**config.mk**
```make
export PLATFORM = ihp-sg13g2
export DESIGN_NAME = argmax_top2_flat
export DESIGN_NICKNAME = d
export VERILOG_FILES = /design/src/rtl/argmax_if.sv /design/src/rtl/argmax_top2.sv /design/src/flat_wrapper.sv
export SDC_FILE = /design/constraint.sdc
export NUM_CORES = 1
export LEC_CHECK = 0
export ABC_AREA = 0
export BUFFER_PORTS_ARGS = -buffer_cell sg13g2_buf_4
export CORE_AREA = 18 18 271 462
export DETAILED_ROUTE_END_ITERATION = 10
export DIE_AREA = 0 0 289 480
export SLEW_MARGIN = 25
export SYNTH_ARGS = -nofsm -noshare
export SYNTH_HDL_FRONTEND = slang
export SYNTH_SLANG_ARGS = --single-unit
```
**constraint.sdc**
```tcl
create_clock -name clk -period 6.6 [get_ports clk]
set_input_delay 0.99 -clock clk [delete_from_list [all_inputs] [get_ports clk]]
set_output_delay 0.99 -clock clk [all_outputs]
set_load 0.05 [all_outputs]
```
**src/rtl/argmax_if.sv**
```systemverilog
// Score vector in, top-2 argmax results out; master drives start/x, slave is the argmax block.
interface argmax_if #(
  parameter int WIDTH = 18,
  parameter int N     = 20,
  parameter int IDXW  = 5
);
  logic                    start;
  logic signed [WIDTH-1:0] x [0:N-1];
  logic [IDXW-1:0]         class_idx;
  logic signed [WIDTH-1:0] max_val;
  logic [IDXW-1:0]         second_idx;
  logic [WIDTH:0]          margin;
  logic                    busy;
  logic                    done;

  modport master (
    output start, x,
    input  class_idx, max_val, second_idx, margin, busy, done
  );

  modport slave (
    input  start, x,
    output class_idx, max_val, second_idx, margin, busy, done
  );
endinterface

```
**src/rtl/argmax_top2.sv**
```systemverilog
// Sequential top-2 argmax: snapshots N scores on a start rising edge, scans one per clock,
// then holds max, runner-up and their difference until the next trigger.
module argmax_top2 #(
  parameter int WIDTH = 18,
  parameter int N     = 20,
  parameter int IDXW  = 5
) (
  input logic      clk,
  input logic      reset,
  argmax_if.slave  bus
);

  typedef enum logic [1:0] {StIdle, StScan, StHold} state_e;

  localparam logic [IDXW-1:0] LastIdx = IDXW'(N - 1);

  state_e                  state_q, state_d;
  logic                    start_q;
  logic signed [WIDTH-1:0] snap_q [0:N-1];
  logic signed [WIDTH-1:0] snap_d [0:N-1];
  logic signed [WIDTH-1:0] best_q, best_d, sec_q, sec_d;
  logic [IDXW-1:0]         bidx_q, bidx_d, sidx_q, sidx_d;
  logic                    sec_valid_q, sec_valid_d;
  logic [IDXW-1:0]         ptr_q, ptr_d;
  logic [IDXW-1:0]         class_q, class_d, second_q, second_d;
  logic signed [WIDTH-1:0] max_q, max_d;
  logic [WIDTH:0]          margin_q, margin_d;
  logic                    busy_q, busy_d, done_q, done_d;

  logic                    trigger;
  logic signed [WIDTH-1:0] cur, best_n, sec_n;
  logic [IDXW-1:0]         bidx_n, sidx_n;
  logic [WIDTH:0]          margin_n;

  always_comb begin
    trigger = bus.start & ~start_q;
    cur     = snap_q[ptr_q];

    // Strict compares keep the lower index on ties in both slots.
    best_n = best_q;
    bidx_n = bidx_q;
    sec_n  = sec_q;
    sidx_n = sidx_q;
    if (cur > best_q) begin
      sec_n  = best_q;
      sidx_n = bidx_q;
      best_n = cur;
      bidx_n = ptr_q;
    end else if (!sec_valid_q || cur > sec_q) begin
      sec_n  = cur;
      sidx_n = ptr_q;
    end
    // Sign-extended to WIDTH+1 so max-min never wraps; result is always non-negative.
    margin_n = {best_n[WIDTH-1], best_n} - {sec_n[WIDTH-1], sec_n};

    state_d     = state_q;
    snap_d      = snap_q;
    best_d      = best_q;
    bidx_d      = bidx_q;
    sec_d       = sec_q;
    sidx_d      = sidx_q;
    sec_valid_d = sec_valid_q;
    ptr_d       = ptr_q;
    class_d     = class_q;
    second_d    = second_q;
    max_d       = max_q;
    margin_d    = margin_q;
    busy_d      = busy_q;
    done_d      = done_q;

    unique case (state_q)
      StIdle, StHold: begin
        if (trigger) begin
          snap_d      = bus.x;
          best_d      = bus.x[0];
          bidx_d      = '0;
          sec_valid_d = 1'b0;
          ptr_d       = IDXW'(1);
          state_d     = StScan;
          busy_d      = 1'b1;
          done_d      = 1'b0;
        end
      end
      StScan: begin
        best_d      = best_n;
        bidx_d      = bidx_n;
        sec_d       = sec_n;
        sidx_d      = sidx_n;
        sec_valid_d = 1'b1;
        ptr_d       = ptr_q + IDXW'(1);
        if (ptr_q == LastIdx) begin
          class_d  = bidx_n;
          max_d    = best_n;
          second_d = sidx_n;
          margin_d = margin_n;
          state_d  = StHold;
          busy_d   = 1'b0;
          done_d   = 1'b1;
        end
      end
      default: state_d = StIdle;
    endcase
  end

  always_ff @(posedge clk or negedge reset) begin
    if (!reset) begin
      state_q     <= StIdle;
      start_q     <= 1'b0;
      snap_q      <= '{default: '0};
      best_q      <= '0;
      bidx_q      <= '0;
      sec_q       <= '0;
      sidx_q      <= '0;
      sec_valid_q <= 1'b0;
      ptr_q       <= '0;
      class_q     <= '0;
      second_q    <= '0;
      max_q       <= '0;
      margin_q    <= '0;
      busy_q      <= 1'b0;
      done_q      <= 1'b0;
    end else begin
      state_q     <= state_d;
      start_q     <= bus.start;
      snap_q      <= snap_d;
      best_q      <= best_d;
      bidx_q      <= bidx_d;
      sec_q       <= sec_d;
      sidx_q      <= sidx_d;
      sec_valid_q <= sec_valid_d;
      ptr_q       <= ptr_d;
      class_q     <= class_d;
      second_q    <= second_d;
      max_q       <= max_d;
      margin_q    <= margin_d;
      busy_q      <= busy_d;
      done_q      <= done_d;
    end
  end

  assign bus.class_idx  = class_q;
  assign bus.max_val    = max_q;
  assign bus.second_idx = second_q;
  assign bus.margin     = margin_q;
  assign bus.busy       = busy_q;
  assign bus.done       = done_q;

endmodule

```
**src/flat_wrapper.sv**
```systemverilog
// flat-port wrapper written by rule: the top's interface ports become plain ports
module argmax_top2_flat 
#(
  parameter int WIDTH = 18,
  parameter int N     = 20,
  parameter int IDXW  = 5
)
  (clk, reset, bus_start, bus_x, bus_class_idx, bus_max_val, bus_second_idx, bus_margin, bus_busy, bus_done);
  argmax_if #(.WIDTH(WIDTH), .N(N), .IDXW(IDXW)) bus_i ();
  input logic clk;
  input logic reset;
  input wire logic [$bits(bus_i.start)-1:0] bus_start;
  input wire logic [$bits(bus_i.x)-1:0] bus_x;
  output wire logic [$bits(bus_i.class_idx)-1:0] bus_class_idx;
  output wire logic [$bits(bus_i.max_val)-1:0] bus_max_val;
  output wire logic [$bits(bus_i.second_idx)-1:0] bus_second_idx;
  output wire logic [$bits(bus_i.margin)-1:0] bus_margin;
  output wire logic [$bits(bus_i.busy)-1:0] bus_busy;
  output wire logic [$bits(bus_i.done)-1:0] bus_done;
  assign bus_i.start = bus_start;
  assign bus_i.x = {>>{bus_x}};
  assign bus_class_idx = bus_i.class_idx;
  assign bus_max_val = bus_i.max_val;
  assign bus_second_idx = bus_i.second_idx;
  assign bus_margin = bus_i.margin;
  assign bus_busy = bus_i.busy;
  assign bus_done = bus_i.done;
  argmax_top2 #(.WIDTH(WIDTH), .N(N), .IDXW(IDXW)) u_core (.clk(clk), .reset(reset), .bus(bus_i));
endmodule
```
; ---- Word level (Yosys, flattened, before mapping)
; Index checks and enable logic that the tools add are counted.
; W data, S select, Z words.
[word_totals]
word_cells = 82
in_bits = 363
out_inout_bits = 49
regBits = 464
[classes]
n_bitwise = 3
n_addsub = 2
eq_ne = 5
muxes = 25
magnitude_cmp = 3
reduce_logical = 10
[ops]
columns = operator, n
row1 = $mux W18, 6
row2 = $bmux W18 S5, 1
row3 = $gt A18 B18 Y1, 2
row4 = $pmux W18 S2, 1
row5 = $mux W5, 5
row6 = $pmux W5 S2, 2
row7 = $sub A18 B18 Y19, 1
row8 = $reduce_and A2 Y1, 4
row9 = $ge A6 B6 Y1 const B, 1
row10 = $not A5 Y6, 1
row11 = $pmux W1 S2, 3
row12 = $add A5 B1 Y5 const B, 1
row13 = $eq A5 B5 Y1 const B, 1
row14 = $mux W1, 4
row15 = $mux W2, 2
row16 = $ne A2 B1 Y1 const B, 2
row17 = $pmux W2 S2, 1
row18 = $reduce_and A3 Y1, 1
row19 = $eq A2 B1 Y1 const B, 1
row20 = $eq A2 B2 Y1 const B, 1
row21 = $logic_not A2 Y1, 1
row22 = $reduce_bool A2 Y1, 1
row23 = $reduce_or A2 Y1, 1
row24 = $and A1 B1 Y1, 1
row25 = other kinds (3), 3

; ---- Longest topological paths before layout
; Gate-level depths: netlist of run 1.
[depth]
ltp_word = 9
depth_mapped = 32
depth_no_buf = 21

; ---- Worst setup path before layout of run 1
; Ideal clock, no wire load.
[synth_timing]
path_kind = reg2reg
start = register u_core.ptr_q[0]
end = register u_core.margin_q[18], in the netlist u_core.bus.margin[18]
setup_slack_ns = 3.045
setup_time_ns = 0.119
period_less_slack_ns = 3.555
path_buffers = 6
t_arrival_ns = 3.436
path_stages_with_launch = 26
required_time_ns = 6.481
path_cell_list = dfrbpq_1 buf_8 buf_8 buf_4 mux4_1 a221oi_1 buf_2 xnor2_1 nand4_1 nor4_1 a21oi_1 o21ai_1 buf_8 mux2_2 a221oi_1 or3_2 buf_8 a21o_2 a221oi_1 nor4_2 nor3_2 nor4_2 nor3_1 nor4_2 o21ai_1 a21o_1
[synth_via]
elab_chain_cells = 9
elab_cells_between_ends = 13
cone_classes = add/sub: 1 / order compare: 2 / eq/ne: 1 / mux: 6 / bitwise: 1 / reduce/logical: 2
[synth_lines]
columns = item, line_no
row1 = from (decl), argmax_top2.sv:24  ; logic [IDXW-1:0] ptr_q, ptr_d;
row2 = from (signal assigned), argmax_top2.sv:131  ; ptr_q <= ptr_d;
row3 = $not A5 Y6 (implied by the code), argmax_top2.sv:37  ; cur = snap_q[ptr_q];
row4 = $bmux W18 S5, argmax_top2.sv:37
row5 = $mux W18 (implied by the code) (2 in series), argmax_top2.sv:37
row6 = $gt A18 B18 Y1, argmax_top2.sv:49  ; end else if (!sec_valid_q || cur > sec_q) begin
row7 = $logic_or A1 B1 Y1, argmax_top2.sv:49
row8 = $mux W18, argmax_top2.sv:49
row9 = $mux W18, argmax_top2.sv:44  ; if (cur > best_q) begin
row10 = $sub A18 B18 Y19, argmax_top2.sv:54  ; margin_n = {best_n[WIDTH-1], best_n} - {sec_n[WIDTH-1], sec_n};
row11 = to (signal assigned), argmax_top2.sv:135  ; margin_q <= margin_d;
row12 = to (decl), argmax_top2.sv:27  ; logic [WIDTH:0] margin_q, margin_d;
; Parallel ways exist; a longest one is shown, timed or not. The select of a mux whose other input is x is not followed.
; A chain may end at the register's enable or synchronous reset.

; ---- Worst setup path after layout of run 1
[layout_timing]
start = register u_core.ptr_q[1]
end = register u_core.margin_q[18], in the netlist u_core.bus.margin[18]
; The elaborated chain is that of the path after synthesis.

==> results of run 1 <==
[stage by stage]
step           hold WS, ns  area, µm²  std cells  worst slack (ns)  utilization (%)
2_1_floorplan       0.2735      44110       2117             3.045                -
3_3_place_gp        0.2794      49670       2564             1.568            44.48
3_5_place_dp        0.2801      49670       2564             1.345            44.48
4_1_cts             0.2876      53340       2645             1.411            47.77
5_1_grt             0.2972      53340       2645            0.9300            47.77
6_report            0.2816      53340       2645             1.295            47.77
[worst max-delay path, delay by kind of cell, from the launching register on]
family	cells	cell delay (ns)
simple gates	7	1.52
compound gates	9	1.41
buf+inv	7	1.40
mux	3	0.56
flops	1	0.31
[worst max-delay path by stage]
| stage | startpoint | endpoint | slack [ns] | depth (start not counted) |
|---|---|---|---|---|
| 3_3_place_gp | u_core.ptr_q[1]$_DFFE_PN0P_ | u_core.bus.margin[18]$_DFFE_PN0P_ | 1.57 | 26 |
| 4_1_cts | u_core.ptr_q[1]$_DFFE_PN0P_ | u_core.bus.margin[18]$_DFFE_PN0P_ | 1.41 | 26 |
| 6_report | u_core.ptr_q[1]$_DFFE_PN0P_ | u_core.bus.margin[18]$_DFFE_PN0P_ | 1.29 | 26 |
| 3_5_place_dp | u_core.ptr_q[1]$_DFFE_PN0P_ | u_core.bus.margin[18]$_DFFE_PN0P_ | 1.35 | 26 |
| 2_1_floorplan | u_core.ptr_q[0]$_DFFE_PN0P_ | u_core.bus.margin[18]$_DFFE_PN0P_ | 3.05 | 25 |
| 5_1_grt | u_core.ptr_q[1]$_DFFE_PN0P_ | u_core.bus.margin[18]$_DFFE_PN0P_ | 0.93 | 26 |
[layout make-up]
type | instances | area (µm²)
Sequential cell | 464 | 22730
Multi-Input combinational cell | 1391 | 18900
Inverter | 57 | 312.1
Timing Repair Buffer | 652 | 7722
Fill cell | 6113 | 58320
Clock buffer | 81 | 3674
[registers in the layout, indices dropped and copies added (netlist names)]
name / flops
u_core.best_q: 18
u_core.bidx_q: 5
u_core.bus.busy: 1
u_core.bus.class_idx: 5
u_core.bus.done: 1
u_core.bus.margin: 19
u_core.bus.max_val: 18
u_core.bus.second_idx: 5
u_core.ptr_q: 5
u_core.sec_q: 18
u_core.sec_valid_q: 1
u_core.sidx_q: 5
u_core.snap_q: 360
u_core.start_q: 1
u_core.state_q: 2
[layout by cell type (no fill, tap or decap), types with 2 or more instances in the layout]
cell	n
buf_1	240
mux2_1	525
nor2_1	159
nand2b_1	18
nor3_2	7
or4_1	10
a21oi_1	46
or2_1	14
and2_1	24
a21oi_2	3
inv_1	56
nand2_2	2
buf_16	81
buf_4	412
nand3_1	26
mux4_1	35
xnor2_1	38
nor4_2	13
a221oi_1	26
and3_1	11
or3_1	2
nor3_1	25
a22oi_1	47
nor2b_1	13
nand4_1	10
o21ai_1	154
nor2_2	3
dfrbpq_1	464
xor2_1	13
nor4_1	21
nand2_1	120
a21o_1	20
[per-layer routing]
metal	up-vias	GRT usage [%]	wire, µm
Metal1	8951	-	-
Metal2	8830	27.80	61840
Metal3	656	15.72	48250
Metal5	-	0	0
Metal4	0	0.9402	5969
[logic make-up after synthesis]
kind of cell           synth area share (%)
XOR/XNOR                              1.678
AO/OA/AOI/OAI                         6.832
AND/OR/NAND/NOR                       9.675
buffers and inverters                 5.619
multiplexers                          24.66
flip-flops                            51.53
==> qor.yml, run 1 <==
cp_data_arrival_time_ns: 5.51
ctsResizeCount: 0
synthFlopType: "dfrbpq_1"
synthesis.area_mm2: 0.04411
ant_nets: 0
start_kind: "flip-flop"
syn_to_final_growth_pct: 20.92
cts_setup_buffers: 0
synth_nets: 2480
grt_pass1_vias: 18980
grt-ovfl-total: 0
synth_area_leader_cell: "dfrbpq_1"
diodes: 0
post-route-period-util_pct: 80.39
dieArea_mm2: 0.1387
port_buffers: 411
r2r_start: "u_core.ptr_q[1]$_DFFE_PN0P_"
netlist_instances: 2117
start_util_pct: 39.50
clock-sinks: 464
crit_path_max_fanout: 8
worstHoldPathType: "flip-flop to flip-flop"
dr.first_iter.drc_count: 1275
fin_setup_tns_ns: 0
max_stage_delay_ns: 0.44
yosysMostFrequentCell: "mux2_1"
status: "complete, but fails checks"
synthTopCellsByCount: "mux2_1 (525), dfrbpq_1 (464), nor2_1 (159)"
synth-seq-cells: 464
rsz0062_at_grt: "no"
violations: "fanout limit"
wire_per_inst_um: 43.88
hold_depth: 2
yosys-top-cells-area: "dfrbpq_1 (52%), mux2_1 (22%), o21ai_1 (3.2%)"
clockBufferDepth: 3
place_hpwl_mm: 98.04
worst_path_most_repeated_cell: "buf_1"
gp_congestion: 0.6139
firstDrtPassIters: 5
clk_pin_slew_ns: 0.02
worstReg2RegEnd: "u_core.bus.margin[18]$_DFFE_PN0P_"
drv_fanout: 1
grt_max_degree: 17
cap_violations: 0
num-nets-final: 3004
wirelength_mm: 116.1
avgSynthCellArea_um2: 20.84
ios: 412
cts_tree: "done"
slowest_stage: "nor3_1"
drc: 0
criticalPathCategory: "flip-flop to flip-flop"
yosys.area.top_type_share_pct: 51.53
antenna_found_initial: 1
dieHeight_um: 480
layout-drive-gt1-share_pct: 19.92
placementRows: 117
hold_end: "u_core.bus.max_val[12]$_DFFE_PN0P_"
cp_data_required_time_ns: 6.81
ys_seq_area_share_pct: 51.53
drv_slew: 0
taps: 0
grt_usage_pct: 10.76
final-hold-violation-count: 0
cts_made_buffers: 75
root_buffer: "buf_16"
worst_pin_slew_ns: 0.5782
insertion_delay_ns: 0.33
die_x_um: 289
num_vias: 18440
hold_buffers: 0
max_freq_mhz: 188.5
hold_start: "u_core.bus.max_val[12]$_DFFE_PN0P_"
setup_viol: 0
coreArea_mm2: 0.1117
reg2reg_depth: 26
vias_per_cell: 6.971
slew-limit-headroom_pct: 76.94
synth_cell_types: 41
htree_num_levels: 4
grt_pass1_wl_mm: 164.1
min_period_ns: 5.305
ys_warn_count: 1
fin_skew_ns: 0.02214
cp-end-kind: "flip-flop"
ff2ff_setup_slack_ns: 1.29
Power of run 1 is left out: the tool's default activity adds up to more than one toggle a clock period on the data nets, which glitch-free logic cannot reach.
==> inputs of run 2 (changes only) <==
clock period = 4.9 ns   (was 6.6 ns; I/O delays follow)
==> run 2 against run 1 <==
Net effect:
- first-iteration DRC count grew 3.9%
- global-route usage is essentially flat
- cell count grew 1.4%
- the flow still finishes with violations (fanout limit)
- non-clock buffer count grew 38
- maximum frequency grew 15%
- flip-flop and latch count is the same
- worst setup slack lost 1.0 ns
- die area is the same
- wire length shrank 0.18%
- via count grew 1.1%
- critical path depth shrank 2
- clock-buffer cell count is the same
==> qor.yml, run 2 (synthesis gave the netlist of run 1 again) <==
diodes: 0
drv_fanout: 1
cp_data_arrival_time_ns: 4.84
fin_area_mm2: 0.05379
ios: 412
dr.first_iter.drc_count: 1325
cp-end-kind: "flip-flop"
taps: 0
placementRows: 117
clock-sinks: 464
num_vias: 18640
criticalPathCategory: "flip-flop to flip-flop"
num-nets-final: 3042
dieHeight_um: 480
worst_hold_slack_ns: 0.2871
dpl-instance-area_mm2: 0.04999
ant_nets: 0
wirelength_mm: 115.9
drc: 0
grt_pass1_vias: 19220
cp_data_required_time_ns: 5.11
wl_metal4_mm: 6.893
syn_to_final_growth_pct: 21.94
min_period_ns: 4.633
cap_violations: 0
grt_usage_pct: 10.74
largest_register_ffs: 360
layout-drive-gt1-share_pct: 20.83
htree_num_levels: 4
cts_tree: "done"
coreArea_mm2: 0.1117
vias_per_cell: 6.947
dp_cells: 2596
start_kind: "flip-flop"
antenna_found_initial: 0
port_buffers: 411
cts_made_buffers: 75
post-route-period-util_pct: 94.55
instances_no_fill: 2683
final-hold-violation-count: 0
fin_setup_tns_ns: 0
firstDrtPassIters: 5
gp_congestion: 0.6169
die_x_um: 289
start_util_pct: 39.50
top_layer_used: "Metal5"
setup_viol: 0
most-common-layout-cells: "mux2_1 (525), dfrbpq_1 (464), buf_4 (415), buf_1 (253), nor2_1 (159)"
clockBufferDepth: 3
wl_metal3_mm: 47.81
clk_pin_slew_ns: 0.03
worstHoldPathType: "flip-flop to flip-flop"
root_buffer: "buf_16"
place_hpwl_mm: 97.37
status: "complete, but fails checks"
fin_skew_ns: 0.01177
wire_per_inst_um: 43.18
grt_pass1_wl_mm: 163.9
dieArea_mm2: 0.1387
grt_max_degree: 17
max_freq_mhz: 215.9
crit_path_max_fanout: 8
insertion_delay_ns: 0.33
worst_pin_slew_ns: 0.5704
grt-ovfl-total: 0
drv_slew: 0
layout_commonest_cell: "mux2_1"
top_register: "u_core.snap_q"
violations: "fanout limit"
wl_metal2_mm: 61.14
slew-limit-headroom_pct: 77.25
-- run 2: changes by cell type in the layout (fill, tap and decap cells not counted), sizes merged --
cell,before,now
buf,733,771
-- run 2: final timing paths --
kind,start,to,slack (ns),depth (start not counted)
min in group asynchronous,reset,u_core.snap_q[221]$_DFFE_PN0P_,0.87,2
max,u_core.ptr_q[0]$_DFFE_PN0P_,u_core.bus.margin[18]$_DFFE_PN0P_,0.27,24
max reg2reg,u_core.ptr_q[0]$_DFFE_PN0P_,u_core.bus.margin[18]$_DFFE_PN0P_,0.27,24
max in group asynchronous,reset,u_core.bus.max_val[3]$_DFFE_PN0P_,2.77,7
min,u_core.bus.max_val[0]$_DFFE_PN0P_,u_core.bus.max_val[0]$_DFFE_PN0P_,0.29,2
min reg2reg,u_core.bus.max_val[0]$_DFFE_PN0P_,u_core.bus.max_val[0]$_DFFE_PN0P_,0.29,2
-- run 2: worst max-delay path: stages, from the launching register on --
cell	delay (ns)
dfrbpq_1	0.25
buf_2	0.17
buf_2	0.23
mux4_1	0.29
mux2_1	0.25
a22oi_1	0.21
nor2b_1	0.21
nor2_1	0.10
nor3_1	0.13
and3_1	0.17
a221oi_1	0.14
o21ai_1	0.16
buf_1	0.21
o21ai_1	0.23
a21o_1	0.17
a22oi_1	0.12
a21o_2	0.15
a221oi_1	0.11
nor4_2	0.26
nor3_2	0.10
nor4_2	0.21
nor3_1	0.14
nor4_2	0.24
o21ai_1	0.12
a21o_1	0.12
-- run 2: layout make-up --
| type | count | area [µm²] |
|---|---|---|
| inverters | 57 | 312.1 |
| clock buffers | 81 | 3674 |
| flip-flops and latches | 464 | 22730 |
| multi-input cells | 1391 | 18970 |
| repair buffers | 690 | 8103 |
| fillers | 6148 | 57870 |
-- run 2: layer usage --
layer / global-route usage [%] / vias up
Metal1: - / 9034
Metal2: 27.82 / 8894
Metal3: 15.55 / 707
Metal4: 1.030 / 4
Metal5: 0 / -
-- run 2: metrics by stage --
step                      worst slack, ns  utilization [%]
after floorplan                     1.345                -
after global placement             0.3826            44.77
after detailed placement           0.1910            44.77
after CTS                          0.2089            48.06
after global routing             -0.02356            48.17
final                              0.2672            48.17
-- run 2: repair_timing --
| action | in CTS | in global routing |
|---|---|---|
| endpoints found under the setup margin | 0 | 5 |
| setup buffers | 0 | 6 |
| gates resized for setup | 0 | 11 |
| endpoints found under the hold margin | 0 | 0 |
| hold buffers | 0 | 0 |
Power of run 2 is left out for the same reason.
==> inputs of run 3 (changes only) <==
clock period = 4.6 ns   (was 4.9 ns; I/O delays follow)
==> run 3 against run 2 <==
Net effect:
- the flow still finishes with violations (fanout limit)
- worst setup slack lost 0.017 ns
- first-iteration DRC count shrank 7.9%
- cell count grew 0.89%
- worst hold slack lost 0.0030 ns
- critical path depth shrank 2
- via count grew 0.54%
- register-to-register slack lost 0.02 ns
==> qor.yml, run 3 (synthesis gave the netlist of run 1 again) <==
worst_hold_slack_ns: 0.2841
vias_per_cell: 6.922
ios: 412
wl_metal3_mm: 47.58
hold_buffers: 0
dr.first_iter.drc_count: 1220
final-hold-violation-count: 0
syn_to_final_growth_pct: 22.53
taps: 0
insertion_delay_ns: 0.33
cap_violations: 0
dpl-instance-area_mm2: 0.05025
layout-drive-gt1-share_pct: 21.28
slew-limit-headroom_pct: 83.11
htree_num_levels: 4
crit_chain: "buf_2 -> buf_2 -> mux4_1 -> a221oi_1 -> xor2_1 -> nand4_1 -> a21oi_1 -> a221oi_1 -> a21o_1 -> nor2_2 -> buf_2 -> buf_1 -> nor2_1 -> a21oi_1 -> a221oi_1 -> nor4_2 -> nor3_2 -> nor4_2 -> nor3_1 -> nor4_2 -> xnor2_1 -> o21ai_1"
num-nets-final: 3066
cts_tree: "done"
die_x_um: 289
grt_pass1_wl_mm: 163.4
grt_pass1_vias: 19000
utilization_pct: 48.40
post-route-period-util_pct: 94.56
cp_data_required_time_ns: 4.80
status: "complete, but fails checks"
clockBufferDepth: 3
top_register: "u_core.snap_q"
start_util_pct: 39.50
port_buffers: 411
setup_viol: 0
wl_metal4_mm: 6.356
ant_nets: 0
placementRows: 117
cts_made_buffers: 75
grt_max_degree: 17
most-common-layout-cells: "mux2_1 (525), dfrbpq_1 (462), buf_4 (415), buf_1 (262), nor2_1 (159)"
drv_fanout: 1
start_kind: "flip-flop"
worst_pin_slew_ns: 0.4235
cp-end-kind: "flip-flop"
min_period_ns: 4.350
largest_register_ffs: 360
place_hpwl_mm: 97.70
coreArea_mm2: 0.1117
criticalPathCategory: "flip-flop to flip-flop"
max_stage_delay_ns: 0.31
firstDrtPassIters: 5
clk_pin_slew_ns: 0.03
max_freq_mhz: 229.9
clock-sinks: 464
dieHeight_um: 480
num_vias: 18740
wl_metal2_mm: 61.71
cp_data_arrival_time_ns: 4.55
worstHoldPathType: "flip-flop to flip-flop"
fin_skew_ns: 0.01915
wire_per_inst_um: 42.78
layout_commonest_cell: "mux2_1"
gp_congestion: 0.6097
antenna_found_initial: 0
fin_setup_tns_ns: 0
root_buffer: "buf_16"
drc: 0
diodes: 0
crit_path_max_fanout: 8
fin_area_mm2: 0.05405
violations: "fanout limit"
drv_slew: 0
slowest_stage: "mux4_1"
grt-ovfl-total: 0
num-fill-cells: 6138
dieArea_mm2: 0.1387
grt_usage_pct: 10.71
top_layer_used: "Metal5"
wirelength_mm: 115.8
## run 3: changes by cell type in the layout (fill, tap and decap cells not counted), moves of 2 or more
cell	delta
dfrbpq_2	+2
buf_8	+5
dfrbpq_1	-2
nand2_2	+2
nand2_1	-2
buf_1	+9
nor4_1	+3
buf_2	+10
nor4_2	-3
## run 3: timing repair
action,in CTS,in global routing
setup buffers,0,6
resized for setup,0,14
setup endpoints to repair,0,6
## run 3: final timing paths
| kind | end | slack (ns) | depth (start not counted) | startpoint |
|---|---|---|---|---|
| hold reg to reg | u_core.bus.max_val[6]$_DFFE_PN0P_ | 0.28 | 2 | u_core.bus.max_val[6]$_DFFE_PN0P_ |
| min in group asynchronous | u_core.sec_q[1]$_DFFE_PN0P_ | 0.84 | 2 | reset |
| hold / removal | u_core.bus.max_val[6]$_DFFE_PN0P_ | 0.28 | 2 | u_core.bus.max_val[6]$_DFFE_PN0P_ |
| max in group asynchronous | u_core.sec_q[11]$_DFFE_PN0P_ | 2.70 | 6 | reset |
| setup reg to reg | u_core.bus.margin[16]$_DFFE_PN0P_ | 0.25 | 22 | u_core.ptr_q[0]$_DFFE_PN0P_ |
| setup / recovery | u_core.bus.margin[16]$_DFFE_PN0P_ | 0.25 | 22 | u_core.ptr_q[0]$_DFFE_PN0P_ |
## run 3: cell type report
type | count | area, µm² | share of cell area [%]
repair buffers | 714 | 8377 | 15.50
flip-flops and latches | 464 | 22730 | 42.06
multi-input cells | 1391 | 18950 | 35.06
clock buffers | 81 | 3674 | 6.798
inverters | 57 | 312.1 | 0.5774
## run 3: worst max-delay path, delay by kind of cell (launching register included)
kind                   cells  cell delay [ns]
AND/OR/NAND/NOR            8             1.40
AO/OA/AOI/OAI              7             1.14
buffers and inverters      4             0.80
XOR/XNOR                   2             0.33
multiplexers               1             0.31
flip-flops                 1             0.24
## run 3: routing by layer
layer,global-route usage [%],up-vias
Metal1,-,9087
Metal2,28.01,8908
Metal3,15.63,734
Metal4,0.6185,10
Metal5,0,-
## run 3: metrics by stage
| stage | worst slack (ns) | instances |
|---|---|---|
| 3_5_place_dp | 0.09611 | 2620 |
| 5_1_grt | -0.02075 | 2707 |
| 3_3_place_gp | 0.1901 | 2620 |
| 6_report | 0.2505 | 2707 |
| 4_1_cts | 0.03878 | 2701 |
| 2_1_floorplan | 1.045 | 2117 |
Power of run 3 is left out for the same reason.
